<file path="src/rtl/mem_access_ctrl.sv">
// MEM-stage load/store controller: bus handshake, lane placement,
// load extraction, misalignment and timeout fault reporting.
module mem_access_ctrl #(
    parameter int TIMEOUT = 255
) (
    input  logic        clk,
    input  logic        rst_n,
    input  logic        mem_valid,
    input  logic        mem_read,
    input  logic        mem_write,
    input  logic [2:0]  funct3,
    input  logic [31:0] addr,
    input  logic [31:0] wdata,
    output logic        stall,
    output logic [31:0] rdata,
    output logic        rdata_valid,
    output logic        fault,
    output logic        bus_req,
    output logic        bus_we,
    output logic [31:0] bus_addr,
    output logic [31:0] bus_wdata,
    output logic [3:0]  bus_be,
    input  logic        bus_ack,
    input  logic        bus_err,
    input  logic [31:0] bus_rdata
);

    localparam int CW = $clog2(TIMEOUT + 1) + 1;
    localparam logic [CW-1:0] TMO = CW'(TIMEOUT);

    typedef enum logic [1:0] {
        S_IDLE,
        S_REQ,
        S_DONE
    } state_t;

    state_t        r_state;
    state_t        w_next;
    logic [CW-1:0] r_cnt;
    logic [CW-1:0] w_cnt_inc;
    logic [2:0]    r_f3;
    logic [1:0]    r_lane;
    logic          r_we;
    logic          r_req;
    logic [31:0]   r_addr;
    logic [31:0]   r_wdata;
    logic [3:0]    r_be;
    logic [31:0]   r_rdata;
    logic          r_valid;
    logic          r_fault;

    logic          w_access;
    logic          w_illegal;
    logic          w_last;
    logic [3:0]    w_be;
    logic [31:0]   w_wdata;
    logic [31:0]   w_ld;
    logic [7:0]    w_byte;
    logic [15:0]   w_half;

    assign w_access  = mem_valid & (mem_read | mem_write);
    assign w_cnt_inc = r_cnt + 1'b1;
    assign w_last    = (w_cnt_inc >= TMO);

    // Legality of the presented access; a write wins over a read.
    always_comb begin
        w_illegal = 1'b0;
        if (mem_write) begin
            w_illegal = (funct3[2] | (funct3[1:0] == 2'd3))
                      | ((funct3 == 3'd1) & addr[0])
                      | ((funct3 == 3'd2) & (addr[1:0] != 2'd0));
        end else begin
            w_illegal = (funct3 == 3'd3) | (funct3 == 3'd6)
                      | (funct3 == 3'd7)
                      | ((funct3[1:0] == 2'd1) & addr[0])
                      | ((funct3 == 3'd2) & (addr[1:0] != 2'd0));
        end
    end

    // Byte enables and lane-replicated store data.
    always_comb begin
        w_be    = 4'b1111;
        w_wdata = wdata;
        unique case (funct3[1:0])
            2'd0: begin
                w_be    = 4'b0001 << addr[1:0];
                w_wdata = {4{wdata[7:0]}};
            end
            2'd1: begin
                w_be    = 4'b0011 << addr[1:0];
                w_wdata = {2{wdata[15:0]}};
            end
            default: begin
                w_be    = 4'b1111;
                w_wdata = wdata;
            end
        endcase
    end

    // Load extraction from the returned word using the latched lane.
    always_comb begin
        w_byte = bus_rdata[7:0];
        unique case (r_lane)
            2'd0: w_byte = bus_rdata[7:0];
            2'd1: w_byte = bus_rdata[15:8];
            2'd2: w_byte = bus_rdata[23:16];
            default: w_byte = bus_rdata[31:24];
        endcase
        w_half = r_lane[1] ? bus_rdata[31:16] : bus_rdata[15:0];
        unique case (r_f3)
            3'd0: w_ld = {{24{w_byte[7]}}, w_byte};
            3'd1: w_ld = {{16{w_half[15]}}, w_half};
            3'd4: w_ld = {24'd0, w_byte};
            3'd5: w_ld = {16'd0, w_half};
            default: w_ld = bus_rdata;
        endcase
    end

    // Next state and the combinational stall.
    always_comb begin
        w_next = r_state;
        stall  = 1'b0;
        unique case (r_state)
            S_IDLE: begin
                if (w_access) begin
                    stall  = 1'b1;
                    w_next = w_illegal ? S_DONE : S_REQ;
                end
            end
            S_REQ: begin
                stall = 1'b1;
                if (bus_ack || w_last) begin
                    w_next = S_DONE;
                end
            end
            S_DONE: begin
                w_next = S_IDLE;
            end
            default: begin
                w_next = S_IDLE;
            end
        endcase
        if (!rst_n) begin
            stall = 1'b0;
        end
    end

    // State register.
    always_ff @(posedge clk) begin
        if (!rst_n) begin
            r_state <= S_IDLE;
        end else begin
            r_state <= w_next;
        end
    end

    // Datapath: latch the access, drive the bus, capture the result.
    always_ff @(posedge clk) begin
        if (!rst_n) begin
            r_cnt   <= '0;
            r_f3    <= '0;
            r_lane  <= '0;
            r_we    <= 1'b0;
            r_req   <= 1'b0;
            r_addr  <= '0;
            r_wdata <= '0;
            r_be    <= '0;
            r_rdata <= '0;
            r_valid <= 1'b0;
            r_fault <= 1'b0;
        end else begin
            r_valid <= 1'b0;
            unique case (r_state)
                S_IDLE: begin
                    if (w_access && w_illegal) begin
                        r_fault <= 1'b1;
                        r_rdata <= '0;
                        r_valid <= 1'b1;
                    end else if (w_access) begin
                        r_cnt   <= '0;
                        r_f3    <= funct3;
                        r_lane  <= addr[1:0];
                        r_we    <= mem_write;
                        r_req   <= 1'b1;
                        r_addr  <= {addr[31:2], 2'b00};
                        r_wdata <= w_wdata;
                        r_be    <= w_be;
                    end
                end
                S_REQ: begin
                    if (bus_ack) begin
                        r_req   <= 1'b0;
                        r_valid <= 1'b1;
                        r_fault <= bus_err;
                        r_rdata <= (bus_err || r_we) ? 32'd0 : w_ld;
                    end else if (w_last) begin
                        r_req   <= 1'b0;
                        r_valid <= 1'b1;
                        r_fault <= 1'b1;
                        r_rdata <= '0;
                    end else begin
                        r_cnt <= w_cnt_inc;
                    end
                end
                default: begin
                end
            endcase
        end
    end

    assign bus_req     = r_req;
    assign bus_we      = r_we;
    assign bus_addr    = r_addr;
    assign bus_wdata   = r_wdata;
    assign bus_be      = r_be;
    assign rdata       = r_rdata;
    assign rdata_valid = r_valid;
    assign fault       = r_fault;

endmodule
</file>
<file path="config.mk">
export PLATFORM = asap7
export DESIGN_NAME = mem_access_ctrl
export DESIGN_NICKNAME = d
export VERILOG_FILES = /design/src/rtl/mem_access_ctrl.sv
export SDC_FILE = /design/constraint.sdc
export NUM_CORES = 1
export LEC_CHECK = 0
export ABC_CLOCK_PERIOD_IN_PS = 199
export BUFFER_PORTS_ARGS = -buffer_cell BUFx4_ASAP7_75t_R
export CAP_MARGIN = 30
export CORE_UTILIZATION = 45
export CORNER = BC
export DETAILED_ROUTE_END_ITERATION = 16
export GPL_TIMING_DRIVEN = 0
export HOLD_SLACK_MARGIN = 2.0
export PLACE_DENSITY = 0.75
export SYNTH_ARGS = -nofsm -noshare
export SYNTH_HDL_FRONTEND = slang
export SYNTH_SLANG_ARGS = --single-unit
</file>
<file path="constraint.sdc">
# times in ps, capacitances in fF
create_clock -name clk -period 199 [get_ports clk]
set_input_delay 9.95 -clock clk [delete_from_list [all_inputs] [get_ports clk]]
set_output_delay 9.95 -clock clk [all_outputs]
set_load 3 [all_outputs]
</file>
==> results of run 1 <==
-- synthesized netlist by cell type --
| cell type | instances | share of area (%) |
|---|---|---|
| INVx1 | 146 | 7.4 |
| DFFHQNx1 | 118 | 40 |
| OA211x2 | 89 | 12 |
| OR2x2 | 50 | 5.0 |
| BUFx2 | 49 | 4.1 |
| NAND2x1 | 37 | 3.7 |
| AO32x1 | 34 | 4.6 |
| AO21x1 | 27 | 2.7 |
| AND2x2 | 26 | 2.6 |
| OA21x2 | 26 | 3.1 |
| OAI21x1 | 25 | 3.4 |
| OR3x1 | 14 | 1.4 |
| AO22x1 | 8 | 1.2 |
| AOI221x1 | 8 | 1.9 |
| AND3x1 | 7 | 0.71 |
| AND4x1 | 6 | 0.71 |
| BUFx3 | 5 | 0.50 |
| NOR2x1 | 5 | 0.50 |
| OR4x1 | 5 | 0.59 |
| AO221x1 | 3 | 0.50 |
| AOI211x1 | 3 | 0.61 |
| AND5x1 | 2 | 0.27 |
| AOI21x1 | 2 | 0.27 |
| BUFx6f | 2 | 0.34 |
| NOR3x1 | 2 | 0.37 |
| OR4x2 | 2 | 0.27 |
| OR5x1 | 2 | 0.27 |
| BUFx4f | 1 | 0.13 |
| BUFx5 | 1 | 0.13 |
| NAND3x1 | 1 | 0.19 |
| OA22x2 | 1 | 0.17 |
| OA31x2 | 1 | 0.25 |
| OAI22x1 | 1 | 0.17 |
| OR3x4 | 1 | 0.15 |
| TIELOx1 | 1 | 0.050 |
-- power groups by stage --
| stage | combinational, mW | sequential [mW] | clock, mW |
|---|---|---|---|
| 2_1_floorplan | 0.326 | 1.00 | 0 |
| 3_3_place_gp | 0.512 | 1.00 | 0 |
| 3_5_place_dp | 0.513 | 1.00 | 0 |
| 4_1_cts | 0.589 | 0.977 | 1.50 |
| 5_1_grt | 0.624 | 0.978 | 1.53 |
| 6_report | 0.602 | 0.977 | 1.49 |
-- how the worst max path moves through the flow --
stage	to	slack, ps	depth (start not counted)
2_1_floorplan	rdata[6]$_SDFFE_PN0P_	-14	6
3_3_place_gp	rdata[28]$_SDFFE_PN0P_	-27	6
3_5_place_dp	rdata[28]$_SDFFE_PN0P_	-28	6
4_1_cts	rdata[28]$_SDFFE_PN0P_	-3	6
5_1_grt	rdata[28]$_SDFFE_PN0P_	-8	6
6_report	rdata[28]$_SDFFE_PN0P_	-6	6
-- placed cells by master, fill, tap and decap left out, types with 4 or more instances in the layout --
| cell | instances |
|---|---|
| BUFx2 | 213 |
| BUFx4 | 209 |
| INVx1 | 144 |
| DFFHQNx1 | 115 |
| OA211x2 | 89 |
| OR2x2 | 50 |
| NAND2x1 | 37 |
| AO32x1 | 34 |
| AO21x1 | 27 |
| OA21x2 | 26 |
| AND2x2 | 26 |
| OAI21x1 | 25 |
| BUFx3 | 20 |
| BUFx10 | 16 |
| OR3x1 | 14 |
| AO22x1 | 8 |
| AOI221x1 | 8 |
| AND3x1 | 7 |
| BUFx24 | 7 |
| AND4x1 | 6 |
| OR4x1 | 5 |
| BUFx4f | 5 |
| NOR2x1 | 4 |
-- metal layers --
layer / part of all wire, % / GRT usage, % / wire length [um] / vias to the layer above
M1: - / - / - / 3244
M2: 34 / 25.8 / 860 / 4234
M3: 48 / 24.9 / 1220 / 631
M4: 12 / 5.45 / 305 / 158
M5: 5.7 / 4.23 / 144 / 0
M6: 0 / 0 / 0 / 0
M7: 0 / 0 / 0 / -
-- repair_timing --
item                                   4_1_cts  5_1_grt
endpoints found under the hold margin       87       10
pin swaps                                   13        4
setup endpoints to repair                   57       50
hold buffers                               160       10
gates resized for setup                      9       10
setup buffers                               12        3
-- area by class of cell --
| cell class | count | area share (%) |
|---|---|---|
| Buffer | 57 | 3.55 |
| Tie cell | 2 | 0.0659 |
| Clock inverter | 5 | 0.385 |
| Timing Repair Buffer | 393 | 26.3 |
| Clock buffer | 27 | 5.37 |
| Inverter | 146 | 4.84 |
| Sequential cell | 118 | 26.0 |
| Tap cell | 102 | 2.24 |
| Multi-Input combinational cell | 388 | 31.2 |
-- logic make-up (layout without fill, tap and decap cells) --
kind of cell           Yosys count  in the layout  synth area share [%]
AOI/OAI and AO/OA              228            228                  30.8
buffers and inverters          204            628                  12.6
DFF                            118            118                  39.7
other                            1              2                0.0505
and+or+nand+nor                160            160                  16.8
-- state kept, by name, indices dropped and copies added (netlist names) --
signal / cells
bus_addr: 30
fault: 1
r_cnt: 9
bus_be: 4
bus_we: 1
rdata_valid: 1
r_f3: 3
r_lane: 2
bus_wdata: 32
bus_req: 1
r_state: 2
rdata: 32
-- stage by stage --
stage          instance area (sq um)  hold slack (ps)  power (mW)
6_report                         133             4.32        3.07
3_5_place_dp                     111             36.4        1.52
3_3_place_gp                     111             36.4        1.52
5_1_grt                          133             2.08        3.14
4_1_cts                          131             2.07        3.07
2_1_floorplan                   86.7             21.0        1.33
-- worst max-delay path, stage by stage (launching register included) --
cell	delay, ps
DFFHQNx1	42
OR4x2	39
OA211x2	28
OA21x2	20
OA21x2	25
BUFx6f	19
AO32x1	25
==> metrics, run 1 <==
routability cong. 0.577; hold_sp wdata[31]; Final setup viols 17; Synthesis Warnings 1; floorplan core area 190 sq um; global-route wire length before repair 3910 um; Post-Synthesis Cells 711; Site Rows 51; share of total power in the clock network 48.6%; Leakage Power 92.2 nW; WHS Path Cells 4; pre-CTS setup slack -28.3 ps; CP Launch Point r_cnt[2]$_SDFFE_PN0P_; final worst-path cycle share 103%; synthesis-stage register bit count 118; clock-pin slew on the worst setup and hold paths 12 ps; non-filler instance count after layout 1,238; # Max-Cap Violations 0; setup ws final -5.77 ps; worst slew pin tran 70.0 ps; Buffers on Ports 208; utilization after layout 69.7%; starting density of the core 45.5%; Syn Area/Cell 0.122 sq um; largest net degree at the start of global routing 17; Pwr per Cell Area 23,200 mW/mm^2; worst endpoint required time 257 ps; Global Route Usage Sum 12.3%; area of the multi-input gates 41.5 sq um; status complete, but fails checks; Root Driver BUFx4; switching power of the nets 726 uW; FF-to-FF Start r_cnt[2]$_SDFFE_PN0P_; crit end category flip-flop; die area 252 sq um; CTS Buf Count 17; Hold Vio Cnt, Final 0; via count 8,267; Reg area 34.5 sq um; switch share 23.6%; DP Cell Count 1,022; Max VDD drop 0.00940 V; vias in the first global route 7,907; Mapped Area 86.6 sq um; Int Power 2.35 mW; Post-Route WL 2530 um; ANT nets after route 0; Critical Path AT 262 ps; global route overflow 0; Gate power share 19.6%; fin nets 1,229; Reg2Reg Depth 6; max frequency 4.88 GHz; Fin Clk Skew 3.66 ps; worst r2r dst rdata[28]$_SDFFE_PN0P_; WS Path Type reg -> reg; Startpoint Class flip-flop; Pins Over Slew Limit 0; H-tree levels 4; IO Count 211; final setup TNS -51.0 ps; RSZ-0062 raised after global routing yes; share of cells above drive strength 1 60.3%; WL per Instance 2.04 um; setup slack, reg-to-reg -6 ps; sequential fraction of design power 31.8%; CTS tree done; Pre-Repair DR Iteration Count 4; n_diodes 0; worst min-delay path class in -> reg; post-synthesis sequential area ratio 39.7%; DRC violations left 0; layout filler cell count 908; fin crit period 205 ps; synth unique cells 35; via/cell ratio 6.68; synth-to-layout area growth 53.1%; Clock Latency Late Sink 61 ps; die width 15.9 um; max_slew headroom 78.1%; detailed placement HPWL 1790 um; Die Y-Extent 15.9 um; clk sinks 118; Worst Hold End bus_wdata[31]$_SDFFE_PN0P_; crit path max fanout 10; Starting DRT DRC Count 170; failing checks negative setup slack; CTS Buffer Depth 2
(Power assumes the default switching activity.)
==> inputs of run 2 (changes only) <==
--- a/config.mk
+++ b/config.mk
@@ -7,5 +7,5 @@
 export LEC_CHECK = 0
 export ABC_CLOCK_PERIOD_IN_PS = 199
-export BUFFER_PORTS_ARGS = -buffer_cell BUFx4_ASAP7_75t_R
+export BUFFER_PORTS_ARGS = -buffer_cell BUFx2_ASAP7_75t_R
 export CAP_MARGIN = 30
 export CORE_UTILIZATION = 45
@@ -15,4 +15,5 @@
 export HOLD_SLACK_MARGIN = 2.0
 export PLACE_DENSITY = 0.75
+export SETUP_SLACK_MARGIN = 5.0
 export SYNTH_ARGS = -nofsm -noshare
 export SYNTH_HDL_FRONTEND = slang
==> constraint.sdc (replaced) <==
# times in ps, capacitances in fF
create_clock -name clk -period 199 [get_ports clk]
set_input_delay 49.75 -clock clk [delete_from_list [all_inputs] [get_ports clk]]
set_output_delay 49.75 -clock clk [all_outputs]
set_load 3 [all_outputs]
==> metrics, run 2 (synthesis gave the netlist of run 1 again) <==
Worst Path Buf+Inv 1 (unchanged); sequential fraction of design power 39.9% (+8.1 points); starting density of the core 45.5% (unchanged); setup ws final -14.9 ps (-9.12 ps); Post-Route WL 2240 um (-11%); status complete, but fails checks; global route overflow 0 (unchanged); WS Path Type reg -> reg; # Max-Cap Violations 0 (unchanged); CP max stage cell DFFHQNx2; floorplan core area 190 sq um (unchanged); slowest stage delay, CP 48 ps (+6 ps); non-filler instance count after layout 1,074 (-13%); utilization after layout 59.3% (-10 points); Max VDD drop 0.00681 V (-28%); share of cells above drive strength 1 53.7% (-6.6 points); M2 wire length 801 um (-6.9%); Global Route Usage Sum 10.7% (-1.6 points); CP Launch Point r_cnt[2]$_SDFFE_PN0P_; hold_sp wdata[4]; CP most frequent cell OA21x2; CTS tree done; routability cong. 0.593 (+2.8%); most common cell after layout, fill and taps aside BUFx2; ANT nets after route 0 (unchanged); crit end category flip-flop; Pwr per Cell Area 21,700 mW/mm^2 (-6.3%); Gate power share 20.0% (+0.4 points); Hold Vio Cnt, Final 0 (unchanged); Clock Latency Late Sink 60 ps (about the same); CTS Buf Count 17 (unchanged); Pre-Repair DR Iteration Count 4 (unchanged); Leakage Power 77.0 nW (-16%); cts hold-fix bufs 0 (-100%); largest net degree at the start of global routing 17 (unchanged); Pins Over Slew Limit 0 (unchanged); Startpoint Class flip-flop; Root Driver BUFx4; worst path cell trace OR4x2 > OA211x2 > OA21x2 > OA21x2 > BUFx6f > AO32x1; crit path max fanout 8 (-2); synth-to-layout area growth 30.3%; vias in the first global route 6,785 (-14%); share of total power in the clock network 40.1% (-8.5 points); Die Y-Extent 15.9 um (unchanged); highest metal used M5; n_diodes 0 (unchanged); via count 7,410 (-10%); WL per Instance 2.08 um (+2.2%); worst endpoint required time 255 ps (about the same); Final setup viols 42 (+25); clk sinks 118 (unchanged); Int Power 1.80 mW (-23%); DRC violations left 0 (unchanged); fin nets 1,066 (-13%); clock-pin slew on the worst setup and hold paths 11 ps (about the same); RSZ-0062 raised after global routing yes; worst slew pin tran 66.9 ps (-3.14 ps); max_slew headroom 79.1% (+0.98 points); CP top delay family compound AO/OA/AOI/OAI gates; via/cell ratio 6.90 (+3.3%); FF-to-FF Start r_cnt[2]$_SDFFE_PN0P_; commonest non-fill, non-tap cells in the layout BUFx2 (243), INVx1 (144), DFFHQNx1 (114); Critical Path AT 270 ps (+8 ps); DP Cell Count 1,022 (unchanged); Starting DRT DRC Count 202 (+19%); Buffers on Ports 208 (unchanged); failing checks negative setup slack; IO Count 211 (unchanged); fin crit period 214 ps (+9.12 ps); Site Rows 51 (unchanged); switch share 26.5% (+2.9 points); pre-CTS setup slack -38.8 ps (-10.5 ps); switching power of the nets 650 uW (-11%); routed wl M3 1010 um (-17%); H-tree levels 4 (unchanged); detailed placement HPWL 1740 um (-2.7%); WL M4 273 um (-10%); global-route wire length before repair 3380 um (-13%); worst min-delay path class in -> reg; final worst-path cycle share 107% (+4.6 points); CTS Buffer Depth 2 (unchanged); Fin Clk Skew 2.94 ps (-0.719 ps); max frequency 4.68 GHz (-4.3%); die area 252 sq um (unchanged); die width 15.9 um (unchanged)
[run 2: cell count changes in the layout (fill, tap and decap cells not counted), moves of 2 or more]
cell	previous run	this run
BUFx4	209	1
BUFx2	213	243
BUFx6f	3	13
BUFx24	7	0
INVx6	2	0
BUFx3	20	29
INVx5	2	0
INVx3	1	7
[run 2: area by class of cell]
cell class / count / area (sq um)
fill: 1053 / 77.5
multi-input combinational: 388 / 41.5
sequential: 118 / 34.5
timing repair buffer: 231 / 17.5
inverter: 146 / 6.42
buffer: 56 / 5.13
clock buffer: 24 / 4.33
tap: 102 / 2.97
clock inverter: 7 / 0.510
tie: 2 / 0.0875
[run 2: timing repair]
action                                  CTS  global route
pin swaps                                25            10
gates resized for setup                  17            12
setup buffers                            14             7
endpoints found under the setup margin   53           105
gates cloned                              2             0
endpoints found under the hold margin     0             0
[run 2: power groups by stage]
stage               Sequential, mW  Clock [mW]  Combinational (mW)
finish                       0.977       0.983               0.490
global route                 0.979        1.02               0.509
detailed placement            1.00           0               0.464
floorplan                     1.00           0               0.329
global placement              1.00           0               0.463
CTS                          0.978       0.994               0.482
[run 2: through the flow]
| stage | instance area (sq um) | setup TNS (ps) | hold slack, ps | total power [mW] |
|---|---|---|---|---|
| floorplan | 87.0 | -237 | 35.1 | 1.33 |
| global placement | 105 | -3387 | 37.3 | 1.47 |
| detailed placement | 105 | -3413 | 37.5 | 1.47 |
| CTS | 112 | -362 | 9.72 | 2.45 |
| global route | 113 | -546 | 9.04 | 2.51 |
| finish | 113 | -427 | 11.9 | 2.45 |
[run 2: worst paths after layout]
| path | end | slack [ps] | cells after the start |
|---|---|---|---|
| setup reg to reg | rdata[25]$_SDFFE_PN0P_ | -15 | 6 |
| hold reg to reg | fault$_SDFFE_PN0P_ | 38 | 1 |
| hold / removal | bus_wdata[4]$_SDFFE_PN0P_ | 12 | 2 |
| setup / recovery | rdata[25]$_SDFFE_PN0P_ | -15 | 6 |
[run 2: metal layers]
metal | GRT usage (%) | up-vias
M1 | - | 2917
M2 | 23.3 | 3790
M3 | 20.2 | 554
M4 | 4.97 | 149
M5 | 4.49 | 0
M6 | 0 | 0
M7 | 0 | -
==> inputs of run 3 (changes only) <==
Settings changed: ABC_AREA from default to 1, BUFFER_PORTS_ARGS -buffer_cell BUFx2_ASAP7_75t_R to -buffer_cell BUFx4_ASAP7_75t_R, HOLD_SLACK_MARGIN 2.0 to 15.0, PLACE_DENSITY 0.75 to 0.74.
==> metrics, run 3 <==
status complete, but fails checks; failing checks negative setup slack; H-tree levels 4 (unchanged); final setup TNS -576 ps (-149 ps); Clock Latency Late Sink 65 ps (+5 ps); top cell type's share of synthesized area 37.1% (-2.6 points); clock-pin slew on the worst setup and hold paths 13 ps (+2 ps); Root Driver BUFx4; IO Count 211 (unchanged); setup slack, reg-to-reg -17 ps (-2 ps); max_slew headroom 75.1% (-4.0 points); Buffers on Ports 207 (-0.48%); WL M4 314 um (+15%); worst slew pin tran 79.6 ps (+12.7 ps); # Max-Cap Violations 0 (unchanged); Fin Clk Skew 7.54 ps (+4.59 ps); Mapped Area 92.8 sq um (+7.1%); detailed placement HPWL 1810 um (+4.3%); worst min-delay path class in -> reg; Global Route Usage Sum 10.6% (-0.090 points); final worst-path cycle share 108% (+0.83 points); clk sinks 118 (unchanged); Worst Hold End bus_wdata[8]$_SDFFE_PN0P_; hold_sp wdata[8]; Startpoint Class flip-flop; via/cell ratio 6.32 (-8.4%); routed wl M3 1120 um (+10%); commonest non-fill, non-tap cells in the layout BUFx4 (209), INVx1 (150), OA21x2 (129); Post-Synthesis Cells 784 (+10%); most common cell after layout, fill and taps aside BUFx4; via count 7,549 (+1.9%); CP top delay family buffers and inverters; crit end category flip-flop; crit path max fanout 5 (-3); worst endpoint required time 247 ps (-8 ps); CTS Buf Count 17 (unchanged); WS Path Type reg -> reg; fin crit period 216 ps (+1.65 ps); Die Y-Extent 16.4 um (+3.0%); largest net degree at the start of global routing 17 (unchanged); Pins Over Slew Limit 0 (unchanged); worst path cell trace BUFx6f > INVx1 > NOR2x1 > AND4x1 > NAND3x2 > AOI21x1 > OAI21x1 > BUFx6f > BUFx6f > NAND2x1 > AOI21x1; Final setup viols 47 (+12%); FF-to-FF Start r_cnt[0]$_SDFFE_PN0P_; global-route wire length before repair 3550 um (+5.0%); starting density of the core 46.2% (+0.67 points); die area 268 sq um (+6.2%); Synthesis Warnings 1 (unchanged); M2 wire length 850 um (+6.1%); ANT nets after route 0 (unchanged); Syn Area/Cell 0.118 sq um (-2.9%); CP max stage cell DFFHQNx2; Hold Vio Cnt, Final 0 (unchanged); RSZ-0062 raised after global routing yes; setup ws final -16.5 ps (-1.65 ps); floorplan core area 201 sq um (+5.5%); synth top area cells DFFHQNx1 (37%), OA21x2 (14%), AOI21x1 (7.5%), INVx1 (7.1%), NAND2x1 (5.8%); Starting DRT DRC Count 137 (-32%); Max VDD drop 0.00917 V (+35%); synth unique cells 28 (-20%); max frequency 4.64 GHz (-0.77%); global route overflow 0 (unchanged); Synth Flop Type DFFHQNx1; CP most frequent cell BUFx6f; post-synthesis sequential area ratio 37.1% (-2.6 points); Worst Path Buf+Inv 4 (+3); asr flop ratio synth 0% (unchanged); slowest stage delay, CP 48 ps (about the same); Post-Route WL 2360 um (+5.6%); routability cong. 0.619 (+4.4%); DRC violations left 0 (unchanged); commonest cells in the netlist INVx1 (151), OA21x2 (129), DFFHQNx1 (118); Critical Path AT 264 ps (-6 ps); Reg2Reg Depth 11 (+5); synthesis-stage register bit count 118 (unchanged); worst r2r dst rdata[6]$_SDFFE_PN0P_; Site Rows 52 (+2.0%); share of cells above drive strength 1 52.6% (-1.1 points); utilization after layout 65.8% (+6.5 points); n_diodes 0 (unchanged); WHS Path Cells 4 (+2); Leakage Power 93.5 nW (+21%); top-count cell post-synth INVx1; CTS tree done; die width 16.4 um (+3.0%); Pre-Repair DR Iteration Count 4 (unchanged); WL per Instance 1.98 um (-5.0%); vias in the first global route 7,133 (+5.1%); synth-to-layout area growth 42.5%; fin nets 1,183 (+11%); Pwr per Cell Area 21,200 mW/mm^2 (-2.5%); most area-hungry cell type in the Yosys netlist DFFHQNx1; CTS Buffer Depth 2 (unchanged)
-- run 3: cell types whose count changed after synthesis, sizes merged, moves of 10 or more --
cell   before  now
OR2        50    0
OAI21      25   37
AND2       26   38
AO32       34    0
NOR2        5   29
OA211      89   11
OR3        15    0
NAND2      37   68
NAND3       1   11
AO21       27   61
OA21       26  129
AOI21       2   60
-- run 3: per-layer routing --
metal	vias to the layer above	track usage (%)	share of wire, %
M2	3908	22.1	36
M4	107	6.32	13
M7	-	0	0
M5	0	3.39	3.4
M1	3082	-	-
M3	452	20.5	47
M6	0	0	0
-- run 3: what timing repair did --
item | 4_1_cts | 5_1_grt
endpoints found under the hold margin | 2 | 38
cloned | 3 | 0
setup buffers | 23 | 1
hold buffers | 2 | 38
pin swaps | 20 | 11
resized for setup | 37 | 11
setup endpoints to repair | 47 | 47
-- run 3: final cells by class --
class | count | area (sq um)
plain buffers | 48 | 4.65
clock buffers | 21 | 4.91
clock inverters | 11 | 1.79
fillers | 1058 | 68.7
inverters | 153 | 6.75
multi-input cells | 463 | 49.0
flip-flops and latches | 118 | 34.5
well taps | 104 | 3.03
tie cells | 2 | 0.0875
repair buffers | 274 | 27.4
-- run 3: worst max path at each step --
stage                                  startpoint                endpoint  depth (start not counted)
after floorplan             r_cnt[1]$_SDFFE_PN0P_  rdata[25]$_SDFFE_PN0P_                         10
after global placement    r_state[1]$_SDFFE_PN0P_  rdata[30]$_SDFFE_PN0P_                          8
after detailed placement    r_cnt[0]$_SDFFE_PN0P_  rdata[14]$_SDFFE_PN0P_                         10
after CTS                   r_cnt[2]$_SDFFE_PN0P_  rdata[15]$_SDFFE_PN0P_                         12
after global routing        r_cnt[2]$_SDFFE_PN0P_  rdata[31]$_SDFFE_PN0P_                         12
final                       r_cnt[0]$_SDFFE_PN0P_   rdata[6]$_SDFFE_PN0P_                         11
-- run 3: through the flow --
step	power [mW]	setup slack [ps]	hold WS, ps	instances	area (sq um)
2_1_floorplan	1.36	-28.7	35.1	785	93.4
3_3_place_gp	1.54	-43.4	36.3	1096	118
3_5_place_dp	1.55	-44.0	36.5	1096	118
4_1_cts	2.78	-14.6	15.1	1155	128
5_1_grt	2.86	-25.2	15.0	1194	132
6_report	2.80	-16.5	17.3	1194	132
-- run 3: where the power goes --
part / total [mW] / switching, mW / internal (mW) / leakage, nW
registers: 0.980 / 0.0186 / 0.962 / 19.6
clock network: 1.22 / 0.464 / 0.755 / 5.75
logic: 0.598 / 0.286 / 0.312 / 68.1
total: 2.80 / 0.769 / 2.03 / 93.5
-- run 3: tightest hold or removal path: stages --
cell and delay (ps):
BUFx4 16, INVx1 5, OA21x2 16, AOI21x1 6
-- run 3: kinds of logic after synthesis --
| kind of cell | after synthesis | share of synthesized area (%) |
|---|---|---|
| buffers and inverters | 202 | 11.8 |
| flip-flops | 118 | 37.1 |
| other | 1 | 0.0471 |
| AND/OR/NAND/NOR | 161 | 16.9 |
| AO/OA/AOI/OAI | 300 | 33.8 |
| XOR/XNOR | 2 | 0.346 |
